### config.mk
export PLATFORM = ihp-sg13g2
export DESIGN_NAME = neuron_flat
export DESIGN_NICKNAME = d
export VERILOG_FILES = /design/src/rtl/neuron_if.sv /design/src/rtl/neuron.sv /design/src/flat_wrapper.sv
export SDC_FILE = /design/constraint.sdc
export NUM_CORES = 1
export LEC_CHECK = 0
export BUFFER_PORTS_ARGS = -buffer_cell sg13g2_buf_2
export CORE_ASPECT_RATIO = 1.2
export CORE_MARGIN = 20
export CORE_UTILIZATION = 55
export DETAILED_ROUTE_END_ITERATION = 7
export HOLD_SLACK_MARGIN = 0.05
export PLACE_DENSITY_LB_ADDON = 0.3
export SLEW_MARGIN = 20
export SYNTH_ARGS = -nofsm -noshare
export SYNTH_HDL_FRONTEND = slang
export SYNTH_SLANG_ARGS = --single-unit
### constraint.sdc
create_clock -name clk -period 5.48 [get_ports clk]
set_clock_uncertainty 0.2 [all_clocks]
set_input_delay 1.096 -clock clk [delete_from_list [all_inputs] [get_ports clk]]
set_output_delay 1.096 -clock clk [all_outputs]
set_load 0.01 [all_outputs]
### src/rtl/neuron_if.sv
// neuron_if: grouped handshake channels between a neuron and its neighbours
interface neuron_if #(
  parameter int N = 4
);
  logic             inp_stb, inp_rdy;
  logic [8*N-1:0]   inp_dat;
  logic             arg_stb, arg_rdy;
  logic [15:0]      arg_dat;
  logic             res_stb, res_rdy;
  logic [7:0]       res_dat;
  logic             out_stb, out_rdy;
  logic [7:0]       out_dat;
  logic             bwd_stb, bwd_rdy;
  logic [15:0]      bwd_dat;
  logic             err_stb, err_rdy;
  logic [15:0]      err_dat;
  logic             fbk_stb, fbk_rdy;
  logic [15:0]      fbk_dat;
  modport master (
    input  inp_stb, inp_dat, output inp_rdy,
    output arg_stb, arg_dat, input  arg_rdy,
    input  res_stb, res_dat, output res_rdy,
    output out_stb, out_dat, input  out_rdy,
    input  bwd_stb, bwd_dat, output bwd_rdy,
    output err_stb, err_dat, input  err_rdy,
    input  fbk_stb, fbk_dat, output fbk_rdy
  );
  modport slave (
    output inp_stb, inp_dat, input  inp_rdy,
    input  arg_stb, arg_dat, output arg_rdy,
    output res_stb, res_dat, input  res_rdy,
    input  out_stb, out_dat, output out_rdy,
    output bwd_stb, bwd_dat, input  bwd_rdy,
    input  err_stb, err_dat, output err_rdy,
    output fbk_stb, fbk_dat, input  fbk_rdy
  );
endinterface

### src/rtl/neuron.sv
// neuron: weighted-sum node driving an activation unit, with optional weight training
module neuron #(
  parameter int                 N           = 4,
  parameter logic signed [15:0] WEIGHT_INIT = 16'sh0100,
  parameter int                 RATE_SHIFT  = 4
) (
  input  logic      clk,
  input  logic      rst,
  input  logic      en,
  neuron_if.master  bus
);
  localparam int AW = 26 + $clog2(N);
  localparam int IW = N > 1 ? $clog2(N) : 1;
  typedef enum logic [3:0] {INP, MAC, ARG, RES, OUT, ERR, AER, FBK, UPD} state_t;
  state_t                state, nxt;
  logic [IW-1:0]         idx;
  logic [7:0]            x [N];
  logic signed [15:0]    w [N];
  logic signed [AW-1:0]  acc, xs, term, upd;
  logic [15:0]           arg_r, e, d;
  logic [7:0]            y;
  logic                  last, inp_ack, arg_ack, res_ack, out_ack, bwd_ack, err_ack, fbk_ack;
  function automatic logic [15:0] sat16(input logic signed [AW-1:0] v);
    return v > AW'(32767) ? 16'h7fff : v < -AW'(32768) ? 16'h8000 : v[15:0];
  endfunction
  assign last    = idx == IW'(N - 1);
  assign xs      = AW'($signed({1'b0, x[idx]}));
  assign term    = (AW'(w[idx]) * xs) >>> 8;
  assign upd     = AW'(w[idx]) + ((AW'($signed(d)) * xs) >>> (8 + RATE_SHIFT));
  assign inp_ack = bus.inp_stb & bus.inp_rdy;
  assign arg_ack = bus.arg_stb & bus.arg_rdy;
  assign res_ack = bus.res_stb & bus.res_rdy;
  assign out_ack = bus.out_stb & bus.out_rdy;
  assign bwd_ack = bus.bwd_stb & bus.bwd_rdy;
  assign err_ack = bus.err_stb & bus.err_rdy;
  assign fbk_ack = bus.fbk_stb & bus.fbk_rdy;
  assign bus.inp_rdy = state == INP;
  assign bus.arg_stb = state == ARG;
  assign bus.res_rdy = state == RES;
  assign bus.out_stb = state == OUT;
  assign bus.bwd_rdy = state == ERR;
  assign bus.err_stb = state == AER;
  assign bus.fbk_rdy = state == FBK;
  assign bus.arg_dat = arg_r;
  assign bus.out_dat = y;
  assign bus.err_dat = e;
  // next state: advance only on the active channel's handshake or the last index
  always_comb begin
    nxt = state;
    case (state)
      INP:     nxt = inp_ack ? MAC : INP;
      MAC:     nxt = last ? ARG : MAC;
      ARG:     nxt = arg_ack ? RES : ARG;
      RES:     nxt = res_ack ? OUT : RES;
      OUT:     nxt = out_ack ? (en ? ERR : INP) : OUT;
      ERR:     nxt = bwd_ack ? AER : ERR;
      AER:     nxt = err_ack ? FBK : AER;
      FBK:     nxt = fbk_ack ? UPD : FBK;
      UPD:     nxt = last ? INP : UPD;
      default: nxt = INP;
    endcase
  end
  // state register plus datapath: capture, accumulate, and per-weight update
  always_ff @(posedge clk) begin
    if (rst) begin
      state <= INP;
      idx   <= '0;
      acc   <= '0;
      arg_r <= '0;
      y     <= '0;
      e     <= '0;
      d     <= '0;
      for (int i = 0; i < N; i++) begin
        x[i] <= '0;
        w[i] <= WEIGHT_INIT;
      end
    end else begin
      state <= nxt;
      case (state)
        INP: if (inp_ack) begin
          for (int i = 0; i < N; i++) x[i] <= bus.inp_dat[8*i +: 8];
          acc <= '0;
          idx <= '0;
        end
        MAC: begin
          acc <= acc + term;
          idx <= last ? '0 : idx + IW'(1);
          if (last) arg_r <= sat16(acc + term);
        end
        RES: if (res_ack) y <= bus.res_dat;
        ERR: if (bwd_ack) e <= bus.bwd_dat;
        FBK: if (fbk_ack) d <= bus.fbk_dat;
        UPD: begin
          w[idx] <= sat16(upd);
          idx    <= last ? '0 : idx + IW'(1);
        end
        default: ;
      endcase
    end
  end
endmodule

### src/flat_wrapper.sv
// flat-port wrapper written by rule: the top's interface ports become plain ports
module neuron_flat 
#(
  parameter int                 N           = 4,
  parameter logic signed [15:0] WEIGHT_INIT = 16'sh0100,
  parameter int                 RATE_SHIFT  = 4
)
  (clk, rst, en, bus_inp_stb, bus_inp_dat, bus_inp_rdy, bus_arg_stb, bus_arg_dat, bus_arg_rdy, bus_res_stb, bus_res_dat, bus_res_rdy, bus_out_stb, bus_out_dat, bus_out_rdy, bus_bwd_stb, bus_bwd_dat, bus_bwd_rdy, bus_err_stb, bus_err_dat, bus_err_rdy, bus_fbk_stb, bus_fbk_dat, bus_fbk_rdy);
  neuron_if #(.N(N)) bus_i ();
  input  logic clk;
  input  logic rst;
  input  logic en;
  input wire logic [$bits(bus_i.inp_stb)-1:0] bus_inp_stb;
  input wire logic [$bits(bus_i.inp_dat)-1:0] bus_inp_dat;
  output wire logic [$bits(bus_i.inp_rdy)-1:0] bus_inp_rdy;
  output wire logic [$bits(bus_i.arg_stb)-1:0] bus_arg_stb;
  output wire logic [$bits(bus_i.arg_dat)-1:0] bus_arg_dat;
  input wire logic [$bits(bus_i.arg_rdy)-1:0] bus_arg_rdy;
  input wire logic [$bits(bus_i.res_stb)-1:0] bus_res_stb;
  input wire logic [$bits(bus_i.res_dat)-1:0] bus_res_dat;
  output wire logic [$bits(bus_i.res_rdy)-1:0] bus_res_rdy;
  output wire logic [$bits(bus_i.out_stb)-1:0] bus_out_stb;
  output wire logic [$bits(bus_i.out_dat)-1:0] bus_out_dat;
  input wire logic [$bits(bus_i.out_rdy)-1:0] bus_out_rdy;
  input wire logic [$bits(bus_i.bwd_stb)-1:0] bus_bwd_stb;
  input wire logic [$bits(bus_i.bwd_dat)-1:0] bus_bwd_dat;
  output wire logic [$bits(bus_i.bwd_rdy)-1:0] bus_bwd_rdy;
  output wire logic [$bits(bus_i.err_stb)-1:0] bus_err_stb;
  output wire logic [$bits(bus_i.err_dat)-1:0] bus_err_dat;
  input wire logic [$bits(bus_i.err_rdy)-1:0] bus_err_rdy;
  input wire logic [$bits(bus_i.fbk_stb)-1:0] bus_fbk_stb;
  input wire logic [$bits(bus_i.fbk_dat)-1:0] bus_fbk_dat;
  output wire logic [$bits(bus_i.fbk_rdy)-1:0] bus_fbk_rdy;
  assign bus_i.inp_stb = bus_inp_stb;
  assign bus_i.inp_dat = bus_inp_dat;
  assign bus_inp_rdy = bus_i.inp_rdy;
  assign bus_arg_stb = bus_i.arg_stb;
  assign bus_arg_dat = bus_i.arg_dat;
  assign bus_i.arg_rdy = bus_arg_rdy;
  assign bus_i.res_stb = bus_res_stb;
  assign bus_i.res_dat = bus_res_dat;
  assign bus_res_rdy = bus_i.res_rdy;
  assign bus_out_stb = bus_i.out_stb;
  assign bus_out_dat = bus_i.out_dat;
  assign bus_i.out_rdy = bus_out_rdy;
  assign bus_i.bwd_stb = bus_bwd_stb;
  assign bus_i.bwd_dat = bus_bwd_dat;
  assign bus_bwd_rdy = bus_i.bwd_rdy;
  assign bus_err_stb = bus_i.err_stb;
  assign bus_err_dat = bus_i.err_dat;
  assign bus_i.err_rdy = bus_err_rdy;
  assign bus_i.fbk_stb = bus_fbk_stb;
  assign bus_i.fbk_dat = bus_fbk_dat;
  assign bus_fbk_rdy = bus_i.fbk_rdy;
  neuron #(.N(N), .WEIGHT_INIT(WEIGHT_INIT), .RATE_SHIFT(RATE_SHIFT)) u_core (.clk(clk), .rst(rst), .en(en), .bus(bus_i));
endmodule
======== Word-level counts from Yosys, hierarchy flattened ========
Memory sizes are Yosys's and may differ from the RTL's. A register that Yosys moved wholly into a read port is not among the register bits.
Cells that the tools add are included.
Widths: inputs -> output; s select.
operators by class
  add/subtract/negate cells ............... 3
  reductions and logical operators ........ 11
  mux-type cells .......................... 40
  magnitude comparators ................... 4
  eq/ne operators ......................... 10
  $mul .................................... 2
  bitwise operators ....................... 11
operators with widths
  kind                  number
  $mux 16               5
  $gt 28x16->1 const B  2
  $lt 28x16->1 const B  2
  $pmux 28 s2           1
  $mul 16x9->25         2
  $pmux 4 s9            1
  $mux 8                4
  $add 28x17->28        1
  $mux 28               1
  $mux 2                9
  $add 16x13->17        1
  $eq 4x3->1 const B    4
  $reduce_or 16->1      1
  $mux 1                13
  $mux 4                3
  $reduce_and 2->1      6
  $eq 4x2->1 const B    2
  $and 1x1->1           7
  $mux 3                2
  $eq 4x1->1 const B    1
  $eq 4x4->1 const B    1
  $logic_not 4->1       1
  $or 1x1->1            4
  $pmux 2 s2            1
  5 further kinds       6
word-level totals
  bits of input ports ..................... 82
  logic and storage cells ................. 90
  memories ................................ 2
  output and inout bits ................... 47
  register bits ........................... 90
  memory bits (writable) .................. 96
memories
  name      depth  width  read ports  clocked after Yosys merged registers in  write ports  RTL line      RTL
  u_core.w  4      16     1           1                                        4            neuron.sv:18  logic signed [15:0] w [N];
  u_core.x  4      8      1           1                                        4            neuron.sv:17  logic [7:0] x [N];

======== Logic depth before layout (Yosys ltp) ========
Gate-level depths: netlist (run 1).
  depth after elaboration ................. 7
  gate-level depth with buffers ........... 48
  gate-level depth less buffers ........... 30

======== Worst setup path after synthesis (run 1) ========
No wires, ideal clock.
  path kind ............................... reg2reg
  start point ............................. register with a tool-made name
  end point ............................... register u_core.arg_r[13], in the netlist u_core.bus.arg_dat[13]
  data arrival time ....................... 5033 ps
  setup slack ............................. 120 ps
  buffers on the path ..................... 14
  period minus slack after synthesis ...... 5360 ps
  setup time .............................. 127 ps
  stages on the path, launching flop included .. 45
  path through ............................ dfrbpq_1 buf_16 buf_16 mux4_1 buf_4 buf_4 nand4_1 a21o_1 buf_2 xnor2_1 xnor2_1 xnor2_1 nor3_1 nor3_2 or3_1 a221oi_1 buf_4 or3_1 [... 9 more ...] a21oi_1 a21oi_1 buf_4 a221oi_1 and3_1 buf_2 a21o_1 buf_8 mux2_1 buf_4 xor2_1 nand4_1 or4_1 o21ai_1 buf_4 buf_16 a21oi_1 nor3_2
RTL lines
  element               RTL line      RTL
  to (signal assigned)  neuron.sv:88  if (last) arg_r <= sat16(acc + term);
  to (decl)             neuron.sv:20  logic [15:0] arg_r, e, d;

==> run_results.csv, run 1 <==
group,metric,value,unit
synth,synth.cell_area,42700,µm²
place,dp_hpwl,77000,µm
synth,synthDistinctLibCells,40,
floorplanning,die-area,102000,µm²
clocking,clockBufferDepth,3,
setup_path,critPathKind,"reg -> reg",
synth,synth-simple-area-share,28.8,%
place,port-buffer-count,128,
detailed_routing,via_count,26700,
timing,whs,0.0916,ns
timing,worstMarginPinSlew,0.440,ns
synth,ys_seq_area_share,21.6,%
synth,yosys_most_used_dff,"dfrbpq_1",
power,power_density,79.5,nW/µm²
setup_path,cp_max_fo,8,
floorplanning,core_region_area,76800,µm²
synth,synth_compound_area_share,19.9,%
synth,synthTopCellsByArea,"dfrbpq_1, xnor2_1, nand2_1, a21oi_1, o21ai_1",
timing,period_needed,5.76,ns
setup_path,arrival,5.73,ns
min_path,min_path_type,"reg -> reg",
synth,synth.area.mux_share,4.74,%
timing,final-setup-viol-count,71,
detailed_routing,viasPerCell,6.15,
floorplanning,dieWidth,294,µm
synth,synth_comb_area_leader,"simple AND/OR/NAND/NOR gates",
detailed_routing,dr.pass1.iters,5,
power,totalPowerFinal,0.00411,W
grt,antenna_found_initial,0,
clocking,path_clk_slew,0.02,ns
run_status,status,"finished with violations",
cells_and_area,fin_nets,4430,
setup_path,slowest_stage,"mux4_1",
timing,final_max_slew_viol_count,0,
power,power.ir.vdd_worst,3.06,mV
flow_run,maxCapViolations,0,
grt,grt_max_degree,17,
setup_path,crit_required,5.45,ns
detailed_routing,drc_errors,0,
setup_path,slowest_delay,0.24,ns
floorplanning,num_tap_cells,0,
detailed_routing,wl_per_cell,23.0,µm
setup_path,cp-start-kind,"flip-flop",
clocking,hold_buffers,0,
grt,grt_pass1_wl,153000,µm
grt,grt_pass1_vias,24100,
cells_and_area,areaGrowthSynthToFinish,21.0,%
detailed_routing,drt_iter0_drc,1793,
clocking,cts-root-buf,"buf_16",
synth,syn_avg_cell_area,12.3,µm²
setup_path,cp-end-kind,"flip-flop",
clocking,clock_sinks,188,
clocking,cts_tree,"done",
place,placed_cells,4106,
place,globalplace.congestion,0.557,
floorplanning,start_util,55.6,%
detailed_routing,drt-total-wl,100000,µm
cells_and_area,layout-drive-gt1-share,10.9,%
clocking,numCtsBuffers,49,
floorplanning,die_h,345,µm
floorplanning,row_count,80,
timing,fin_crit_sh,105,%
power,p_leak,1870,nW
timing,rsz0062_at_grt,"true",
grt,overflow,0,
synth,yosys_warnings,1,
synth,yosys.area.top_type,"dfrbpq_1",
timing,max_freq,0.174,GHz
synth,synthCells,3457,
setup_path,cpMostUsedCell,"a221oi_1",
cells_and_area,mostFrequentLayoutCell,"buf_1",
timing,drv_fanout,1,
place,place_area,47100,µm²
clocking,clkLatencyLatePin,0.31,ns
floorplanning,ioPinCount,129,
grt,track_usage,12.4,%
detailed_routing,ant_nets,0,
timing,finalHoldViolations,0,
clocking,htree_num_levels,5,
timing,setup_ws,-0.280,ns
cells_and_area,n_antenna_cell,0,
synth,synth_top_cell_area_share,21.6,%
run_status,violations,"max-fanout violations, negative setup slack",
synth,synth-xor-area-share,13.7,%
cells_and_area,final_cell_mix,"buf_1, nand2_1, xnor2_1",
cells_and_area,finalNonFillerCells,4350,
cells_and_area,final_area,51600,µm²
synth,synth_seq_cells,188,
timing,slew_headroom,82.5,%
area by class of cell:
cell class                 count  area, µm²
sequential                   188       9210
timing repair buffer        1053       9210
multi-input combinational   2751      29000
tie                          188       1360
inverter                     117        640
clock buffer                  49       2220
clock inverter                 4       21.8
fill                        3983      25100
routing by layer:
layer	part of all wire, %	routed length [µm]	vias up	GRT usage (%)
Metal1	-	-	13400	-
Metal3	39	39300	1269	17.6
Metal2	52	51600	12000	32.4
Metal4	9.2	9270	10	1.18
Metal5	0.048	48	-	0
kinds of logic after synthesis:
| group | Yosys count |
|---|---|
| other | 1 |
| flip-flops | 188 |
| XOR/XNOR | 402 |
| AND/OR/NAND/NOR | 1424 |
| multiplexers | 83 |
| AO/OA/AOI/OAI | 842 |
| buffers and inverters | 517 |
synth_stat cells (all sizes together) (70+ instances only):
cell    number
a21o        82
a21oi      298
a22oi      133
and2        75
buf        400
dfrbpq     188
inv        117
nand2      563
nand2b      70
nand4       77
nor2       240
nor3        91
o21ai      282
xnor2      286
xor2       116
path summary, 6_finish.rpt:
check                                    start                    end  slack (ns)  depth (start not counted)
worst min-delay path            u_core.w[3][6]         u_core.w[3][6]        0.09                          2
worst max-delay path                 flip-flop  u_core.bus.arg_dat[1]       -0.28                         40
worst max register to register       flip-flop  u_core.bus.arg_dat[1]       -0.28                         40
worst min register to register  u_core.w[3][6]         u_core.w[3][6]        0.09                          2
critical path, delay by kind of cell, from the launching register on:
| kind | cells | cell delay (ns) |
|---|---|---|
| mux | 1 | 0.24 |
| xor+xnor | 4 | 0.59 |
| compound gates | 13 | 1.69 |
| simple gates | 11 | 1.53 |
| flops | 1 | 0.21 |
| buf+inv | 11 | 1.17 |
registers in the layout, indices dropped and copies added (netlist names), named ones only:
| name | cells |
|---|---|
| u_core.bus.out_dat | 8 |
| u_core.x | 32 |
| u_core.w | 64 |
| u_core.state | 4 |
| u_core.idx | 2 |
| u_core.acc | 28 |
| u_core.d | 16 |
| u_core.bus.err_dat | 16 |
| u_core.bus.arg_dat | 16 |
what timing repair did:
item	CTS	global route
setup buffers	92	109
pin swaps	71	161
setup endpoints to repair	79	86
resized for setup	38	105
metrics by stage:
step            TNS, ns  setup WS, ns  utilization [%]
2_1_floorplan         0         0.120                -
3_3_place_gp      -5.81        -0.150             61.4
3_5_place_dp     -12.09        -0.236             61.4
4_1_cts        -0.00545      -0.00545             65.5
5_1_grt          -37.89        -0.565             67.2
6_report          -9.85        -0.280             67.2
power breakdown:
part	switching, W	internal [W]	total [W]
clock	0.000537	0.00130	0.00184
sequential	0.0000110	0.00188	0.00189
combinational	0.000215	0.000166	0.000382
Power figures use the tool's default switching activity.
==> inputs of run 2 (changes only) <==
- CELL_PAD_IN_SITES_DETAIL_PLACEMENT: not set -> 0
- CELL_PAD_IN_SITES_GLOBAL_PLACEMENT: not set -> 1
- CORE_UTILIZATION: 55 -> 45
==> run 2 against run 1 <==
  * The flow still finishes with violations (max-fanout violations, negative setup slack)
  * Setup slack worse by 0.13 ns
  * Combinational power is 6.8% higher
  * Clock-buffer cell count stayed put
  * Global-route usage is 1.0 points lower
  * Register-to-register slack worse by 0.13 ns
  * Critical endpoint is now u_core.bus.arg_dat[10]
  * Largest power group unchanged
==> run_results.csv, run 2 (same netlist as run 1, synthesis figures left out) <==
group,metric,value,unit
detailed_routing,ant_nets,0,
timing,finalHoldViolations,0,
cells_and_area,n_antenna_cell,0,
grt,grt_pass1_vias,26100,
timing,period_needed,5.89,ns
cells_and_area,finalNonFillerCells,4587,
power,power.ir.vdd_worst,3.07,mV
timing,setup_ws,-0.407,ns
cells_and_area,final_cell_mix,"buf_1, nand2_1, xnor2_1",
floorplanning,row_count,88,
setup_path,reg2reg_to,"u_core.bus.arg_dat[10]",
clocking,clockBufferDepth,3,
cells_and_area,layout-drive-gt1-share,11.7,%
detailed_routing,drt_iter0_drc,1904,
clocking,clock_sinks,188,
timing,fin_crit_sh,107,%
grt,grt_pass1_wl,168000,µm
clocking,htree_num_levels,5,
cells_and_area,final_area,54000,µm²
power,totalPowerFinal,0.00414,W
min_path,min_path_type,"reg -> reg",
floorplanning,die-area,121000,µm²
floorplanning,num_tap_cells,0,
detailed_routing,route.metal4.wl,9350,µm
place,placed_cells,4345,
timing,worstMarginPinSlew,0.526,ns
setup_path,cpMostUsedCell,"a221oi_1",
timing,max_freq,0.170,GHz
power,power_density,76.7,nW/µm²
floorplanning,core_region_area,93400,µm²
place,port-buffer-count,128,
cells_and_area,multiInputGateArea,29200,µm²
setup_path,crit_required,5.46,ns
cells_and_area,largest_register_ffs,64,
setup_path,rr_worst_depth,43,
detailed_routing,wl_per_cell,23.4,µm
timing,slew_headroom,79.0,%
setup_path,critPathKind,"reg -> reg",
clocking,numCtsBuffers,49,
setup_path,slowest_delay,0.31,ns
clocking,cts_tree,"done",
cells_and_area,fin_nets,4667,
setup_path,cp_max_fo,8,
detailed_routing,via_count,27700,
setup_path,slowest_stage,"mux4_1",
detailed_routing,drc_errors,0,
detailed_routing,drt-metal2-wl,57400,µm
setup_path,cp-end-kind,"flip-flop",
detailed_routing,viasPerCell,6.04,
grt,grt_max_degree,17,
cells_and_area,final_core_util,57.8,%
cells_and_area,regMostFlops,"u_core.w",
clocking,cts-root-buf,"buf_16",
setup_path,r2r_slack,-0.41,ns
floorplanning,dieWidth,321,µm
cells_and_area,reg_top3,"u_core.w x64, u_core.x x32, u_core.acc x28",
timing,rsz0062_at_grt,"true",
min_path,worstHoldPathCells,2,
min_path,min-delay-start,"u_core.w[0][10]",
power,p_leak,2770,nW
timing,whs,0.0942,ns
grt,antenna_found_initial,0,
floorplanning,start_util,45.7,%
run_status,violations,"max-fanout violations, negative setup slack",
clocking,path_clk_slew,0.02,ns
setup_path,arrival,5.87,ns
cells_and_area,mostFrequentLayoutCell,"buf_1",
detailed_routing,drt-total-wl,108000,µm
timing,final-setup-viol-count,81,
floorplanning,ioPinCount,129,
cells_and_area,n_fill_cell,5290,
grt,track_usage,11.4,%
detailed_routing,dr.pass1.iters,5,
place,dp_hpwl,86200,µm
cells_and_area,areaGrowthSynthToFinish,26.5,%
run_status,status,"finished with violations",
timing,drv_fanout,1,
cells_and_area,regArea,9210,µm²
flow_run,maxCapViolations,0,
place,globalplace.congestion,0.526,
grt,overflow,0,
timing,final_max_slew_viol_count,0,
floorplanning,die_h,377,µm
setup_path,cp-start-kind,"flip-flop",
detailed_routing,wl_metal3,40600,µm
min_path,whs_endpoint,"u_core.w[0][10]",
place,place_area,49100,µm²
clocking,clkLatencyLatePin,0.32,ns
run 2: changes by cell type in the layout (fill, tap and decap cells not counted), moves of 8 or more:
cell and change:
a21oi_1 -16, a21oi_2 +16, buf_1 +214, buf_16 +8, buf_2 +14, buf_4 -8
buf_8 +9, nand2_1 -9, nand2_2 +9
run 2: what timing repair did:
action                                  4_1_cts  5_1_grt
gates resized for setup                     110       86
hold buffers                                  0        0
endpoints found under the setup margin       83       94
setup buffers                               170       61
pin swaps                                   157      109
run 2: critical path: cells and delay by family (launching register included):
kind | cells | cell delay [ns]
buffers and inverters | 13 | 1.32
DFF | 1 | 0.22
AOI/OAI and AO/OA | 16 | 2.13
muxes | 1 | 0.31
and+or+nand+nor | 11 | 1.30
xor gates and xnor gates | 2 | 0.27
run 2: worst max path at each step:
stage | startpoint | endpoint | slack [ns] | depth (start not counted)
4_1_cts | flip-flop | u_core.w[2][4] | -0.10 | 36
2_1_floorplan | flip-flop | u_core.bus.arg_dat[13] | 0.12 | 44
6_report | flip-flop | u_core.bus.arg_dat[10] | -0.41 | 43
3_5_place_dp | flip-flop | u_core.bus.arg_dat[9] | -0.50 | 37
3_3_place_gp | flip-flop | u_core.bus.arg_dat[9] | -0.11 | 36
5_1_grt | flip-flop | u_core.bus.arg_dat[10] | -0.84 | 43
run 2: power by group:
part / internal (W) / total [W] / switching, W
Sequential: 0.00188 / 0.00189 / 0.0000105
Clock: 0.00130 / 0.00185 / 0.000547
Combinational: 0.000186 / 0.000408 / 0.000221
Total: 0.00336 / 0.00414 / 0.000779
run 2: through the flow:
step	setup TNS (ns)	setup slack [ns]
floorplan	0	0.120
global placement	-4.67	-0.111
detailed placement	-28.56	-0.498
CTS	-4.68	-0.102
global route	-65.19	-0.839
finish	-18.45	-0.407
run 2: area by class of cell:
type / count / share of cell area (%)
sequential: 188 / 17.1
timing repair buffer: 1290 / 21.0
clock buffer: 49 / 4.12
multi-input combinational: 2751 / 54.0
clock inverter: 4 / 0.0403
tie: 188 / 2.53
inverter: 117 / 1.19
run 2: metal layers:
layer,GRT usage [%],share of wire [%]
Metal2,30.3,53
Metal3,15.6,38
Metal4,1.36,8.7
Metal5,0,0.17
==> inputs of run 3 (changes only) <==
- CELL_PAD_IN_SITES_DETAIL_PLACEMENT: 0 -> 2
- CELL_PAD_IN_SITES_GLOBAL_PLACEMENT: 1 -> 2
- CORE_UTILIZATION: 45 -> 36
==> run 3 against run 2 <==
  * The flow still finishes with violations (max-fanout violations, negative setup slack)
  * Cell count grew 3.2%
  * Sequential share of layout area shrank 0.60 points
  * Register-to-register slack lost 1.2 ns
  * Design area grew 3.7%
  * Utilization shrank 10 points
  * Critical path depth grew 3
  * Setup slack lost 1.2 ns
  * Largest power group is now clock
==> run_results.csv, run 3 (same netlist as run 1, synthesis figures left out) <==
group,metric,value,unit
grt,grt_pass1_wl,250000,µm
grt,antenna_found_initial,1,
timing,tns,-122.97,ns
cells_and_area,fin_nets,4816,
grt,overflow,0,
grt,grt_pass1_vias,30800,
run_status,violations,"max-fanout violations, negative setup slack",
cells_and_area,regMostFlops,"u_core.w",
power,power.ir.vdd_worst,11.9,mV
cells_and_area,layout-drive-gt1-share,15.0,%
cells_and_area,final_area,56000,µm²
clocking,clkLatencyLatePin,0.33,ns
timing,final_max_slew_viol_count,0,
timing,slew_headroom,78.2,%
clocking,clockBufferDepth,3,
power,power_density,78.0,nW/µm²
timing,finalHoldViolations,0,
detailed_routing,drt-total-wl,209000,µm
floorplanning,core_region_area,117000,µm²
cells_and_area,final_cell_mix,"buf_1, nand2_1, buf_2",
place,dp_hpwl,111000,µm
grt,track_usage,14.6,%
run_status,status,"finished with violations",
setup_path,cp-end-kind,"flip-flop",
detailed_routing,via_count,34900,
power,p_leak,4080,nW
clocking,clock_sinks,188,
detailed_routing,dr.pass1.iters,5,
place,port-buffer-count,128,
floorplanning,ioPinCount,129,
cells_and_area,areaGrowthSynthToFinish,31.1,%
detailed_routing,drc_errors,0,
cells_and_area,mostFrequentLayoutCell,"buf_1",
setup_path,cp-start-kind,"flip-flop",
floorplanning,start_util,36.3,%
timing,fin_crit_sh,129,%
min_path,worstHoldPathCells,2,
timing,final-setup-viol-count,100,
timing,worstMarginPinSlew,0.548,ns
floorplanning,die-area,148000,µm²
setup_path,critPathKind,"reg -> reg",
timing,drv_fanout,1,
timing,rsz0062_at_grt,"true",
clocking,path_clk_slew,0.03,ns
grt,grt_max_degree,17,
clocking,cts_tree,"done",
place,place_area,49100,µm²
timing,max_freq,0.141,GHz
timing,period_needed,7.08,ns
detailed_routing,ant_nets,0,
setup_path,slowest_delay,0.26,ns
cells_and_area,largest_register_ffs,64,
place,globalplace.congestion,0.536,
clocking,htree_num_levels,5,
cells_and_area,n_fill_cell,8124,
clocking,numCtsBuffers,49,
timing,setup_ws,-1.60,ns
cells_and_area,n_antenna_cell,0,
setup_path,slowest_stage,"dfrbpq_2",
setup_path,cpMostUsedCell,"buf_1",
detailed_routing,drt_iter0_drc,3725,
setup_path,cp_max_fo,6,
floorplanning,row_count,99,
min_path,min_path_type,"reg -> reg",
setup_path,arrival,7.07,ns
setup_path,rr_worst_depth,46,
floorplanning,num_tap_cells,0,
cells_and_area,reg_top3,"u_core.w x64, u_core.x x32, u_core.acc x28",
floorplanning,die_h,417,µm
floorplanning,dieWidth,354,µm
detailed_routing,wl_per_cell,44.1,µm
detailed_routing,viasPerCell,7.36,
flow_run,maxCapViolations,0,
clocking,hold_buffers,0,
clocking,cts-root-buf,"buf_16",
setup_path,crit_required,5.47,ns
-- run 3: changes by cell type in the layout (fill, tap and decap cells not counted), moves of 12 or more --
cell     previous run  this run
buf_2             245       314
nand2_1           536       501
a21oi_1           249       237
buf_8              61        84
nand2_2            27        62
a21oi_2            49        61
buf_1             955      1003
-- run 3: final cells by class --
class / count / area, µm² / share of cell area (%)
Inverter: 117 / 646 / 1.15
Clock buffer: 49 / 2220 / 3.97
Sequential cell: 188 / 9210 / 16.5
Tie cell: 188 / 1360 / 2.44
Clock inverter: 4 / 21.8 / 0.0389
Timing Repair Buffer: 1439 / 13100 / 23.3
Multi-Input combinational cell: 2751 / 29400 / 52.6
-- run 3: final timing paths --
path                           from                     end  slack (ns)
max                       flip-flop  u_core.bus.arg_dat[14]       -1.60
min          u_core.bus.err_dat[13]  u_core.bus.err_dat[13]         0.1
max reg2reg               flip-flop  u_core.bus.arg_dat[14]       -1.60
min reg2reg  u_core.bus.err_dat[13]  u_core.bus.err_dat[13]         0.1
-- run 3: power by group --
| part | switching (W) | total [W] | internal (W) |
|---|---|---|---|
| logic | 0.000302 | 0.000500 | 0.000197 |
| clock network | 0.000669 | 0.00197 | 0.00130 |
| registers | 0.0000139 | 0.00189 | 0.00188 |
-- run 3: repair_timing --
| action | CTS | global route |
|---|---|---|
| hold endpoints to repair | 0 | 0 |
| setup endpoints to repair | 91 | 100 |
| gates resized for setup | 145 | 204 |
| pin swaps | 176 | 213 |
| setup buffers | 195 | 201 |
-- run 3: worst max-delay path, delay by kind of cell (launching register included) --
| kind | cells | cell delay (ns) |
|---|---|---|
| buffers and inverters | 16 | 1.78 |
| AO/OA/AOI/OAI | 13 | 1.63 |
| AND/OR/NAND/NOR | 13 | 2.16 |
| XOR/XNOR | 3 | 0.68 |
| flip-flops | 1 | 0.26 |
| multiplexers | 1 | 0.25 |
-- run 3: through the flow --
stage	power (W)	setup slack, ns	hold WS [ns]	utilization, %	cells
3_3_place_gp	0.00227	-0.262	0.0789	41.8	4322
3_5_place_dp	0.00229	-0.636	0.0864	41.8	4323
5_1_grt	0.00445	-1.82	0.117	47.6	4736
2_1_floorplan	0.00215	0.120	0.0625	-	3644
4_1_cts	0.00418	-0.372	0.0985	45.6	4553
6_report	0.00436	-1.60	0.0977	47.6	4736
-- run 3: per-layer routing --
metal	global-route usage (%)	vias to the layer above	share of wire [%]	wire (µm)
Metal3	16.6	3103	31	64500
Metal2	42.1	17500	50	105000
Metal5	0	-	0.13	264
Metal1	-	14300	-	-
Metal4	3.07	52	19	39100
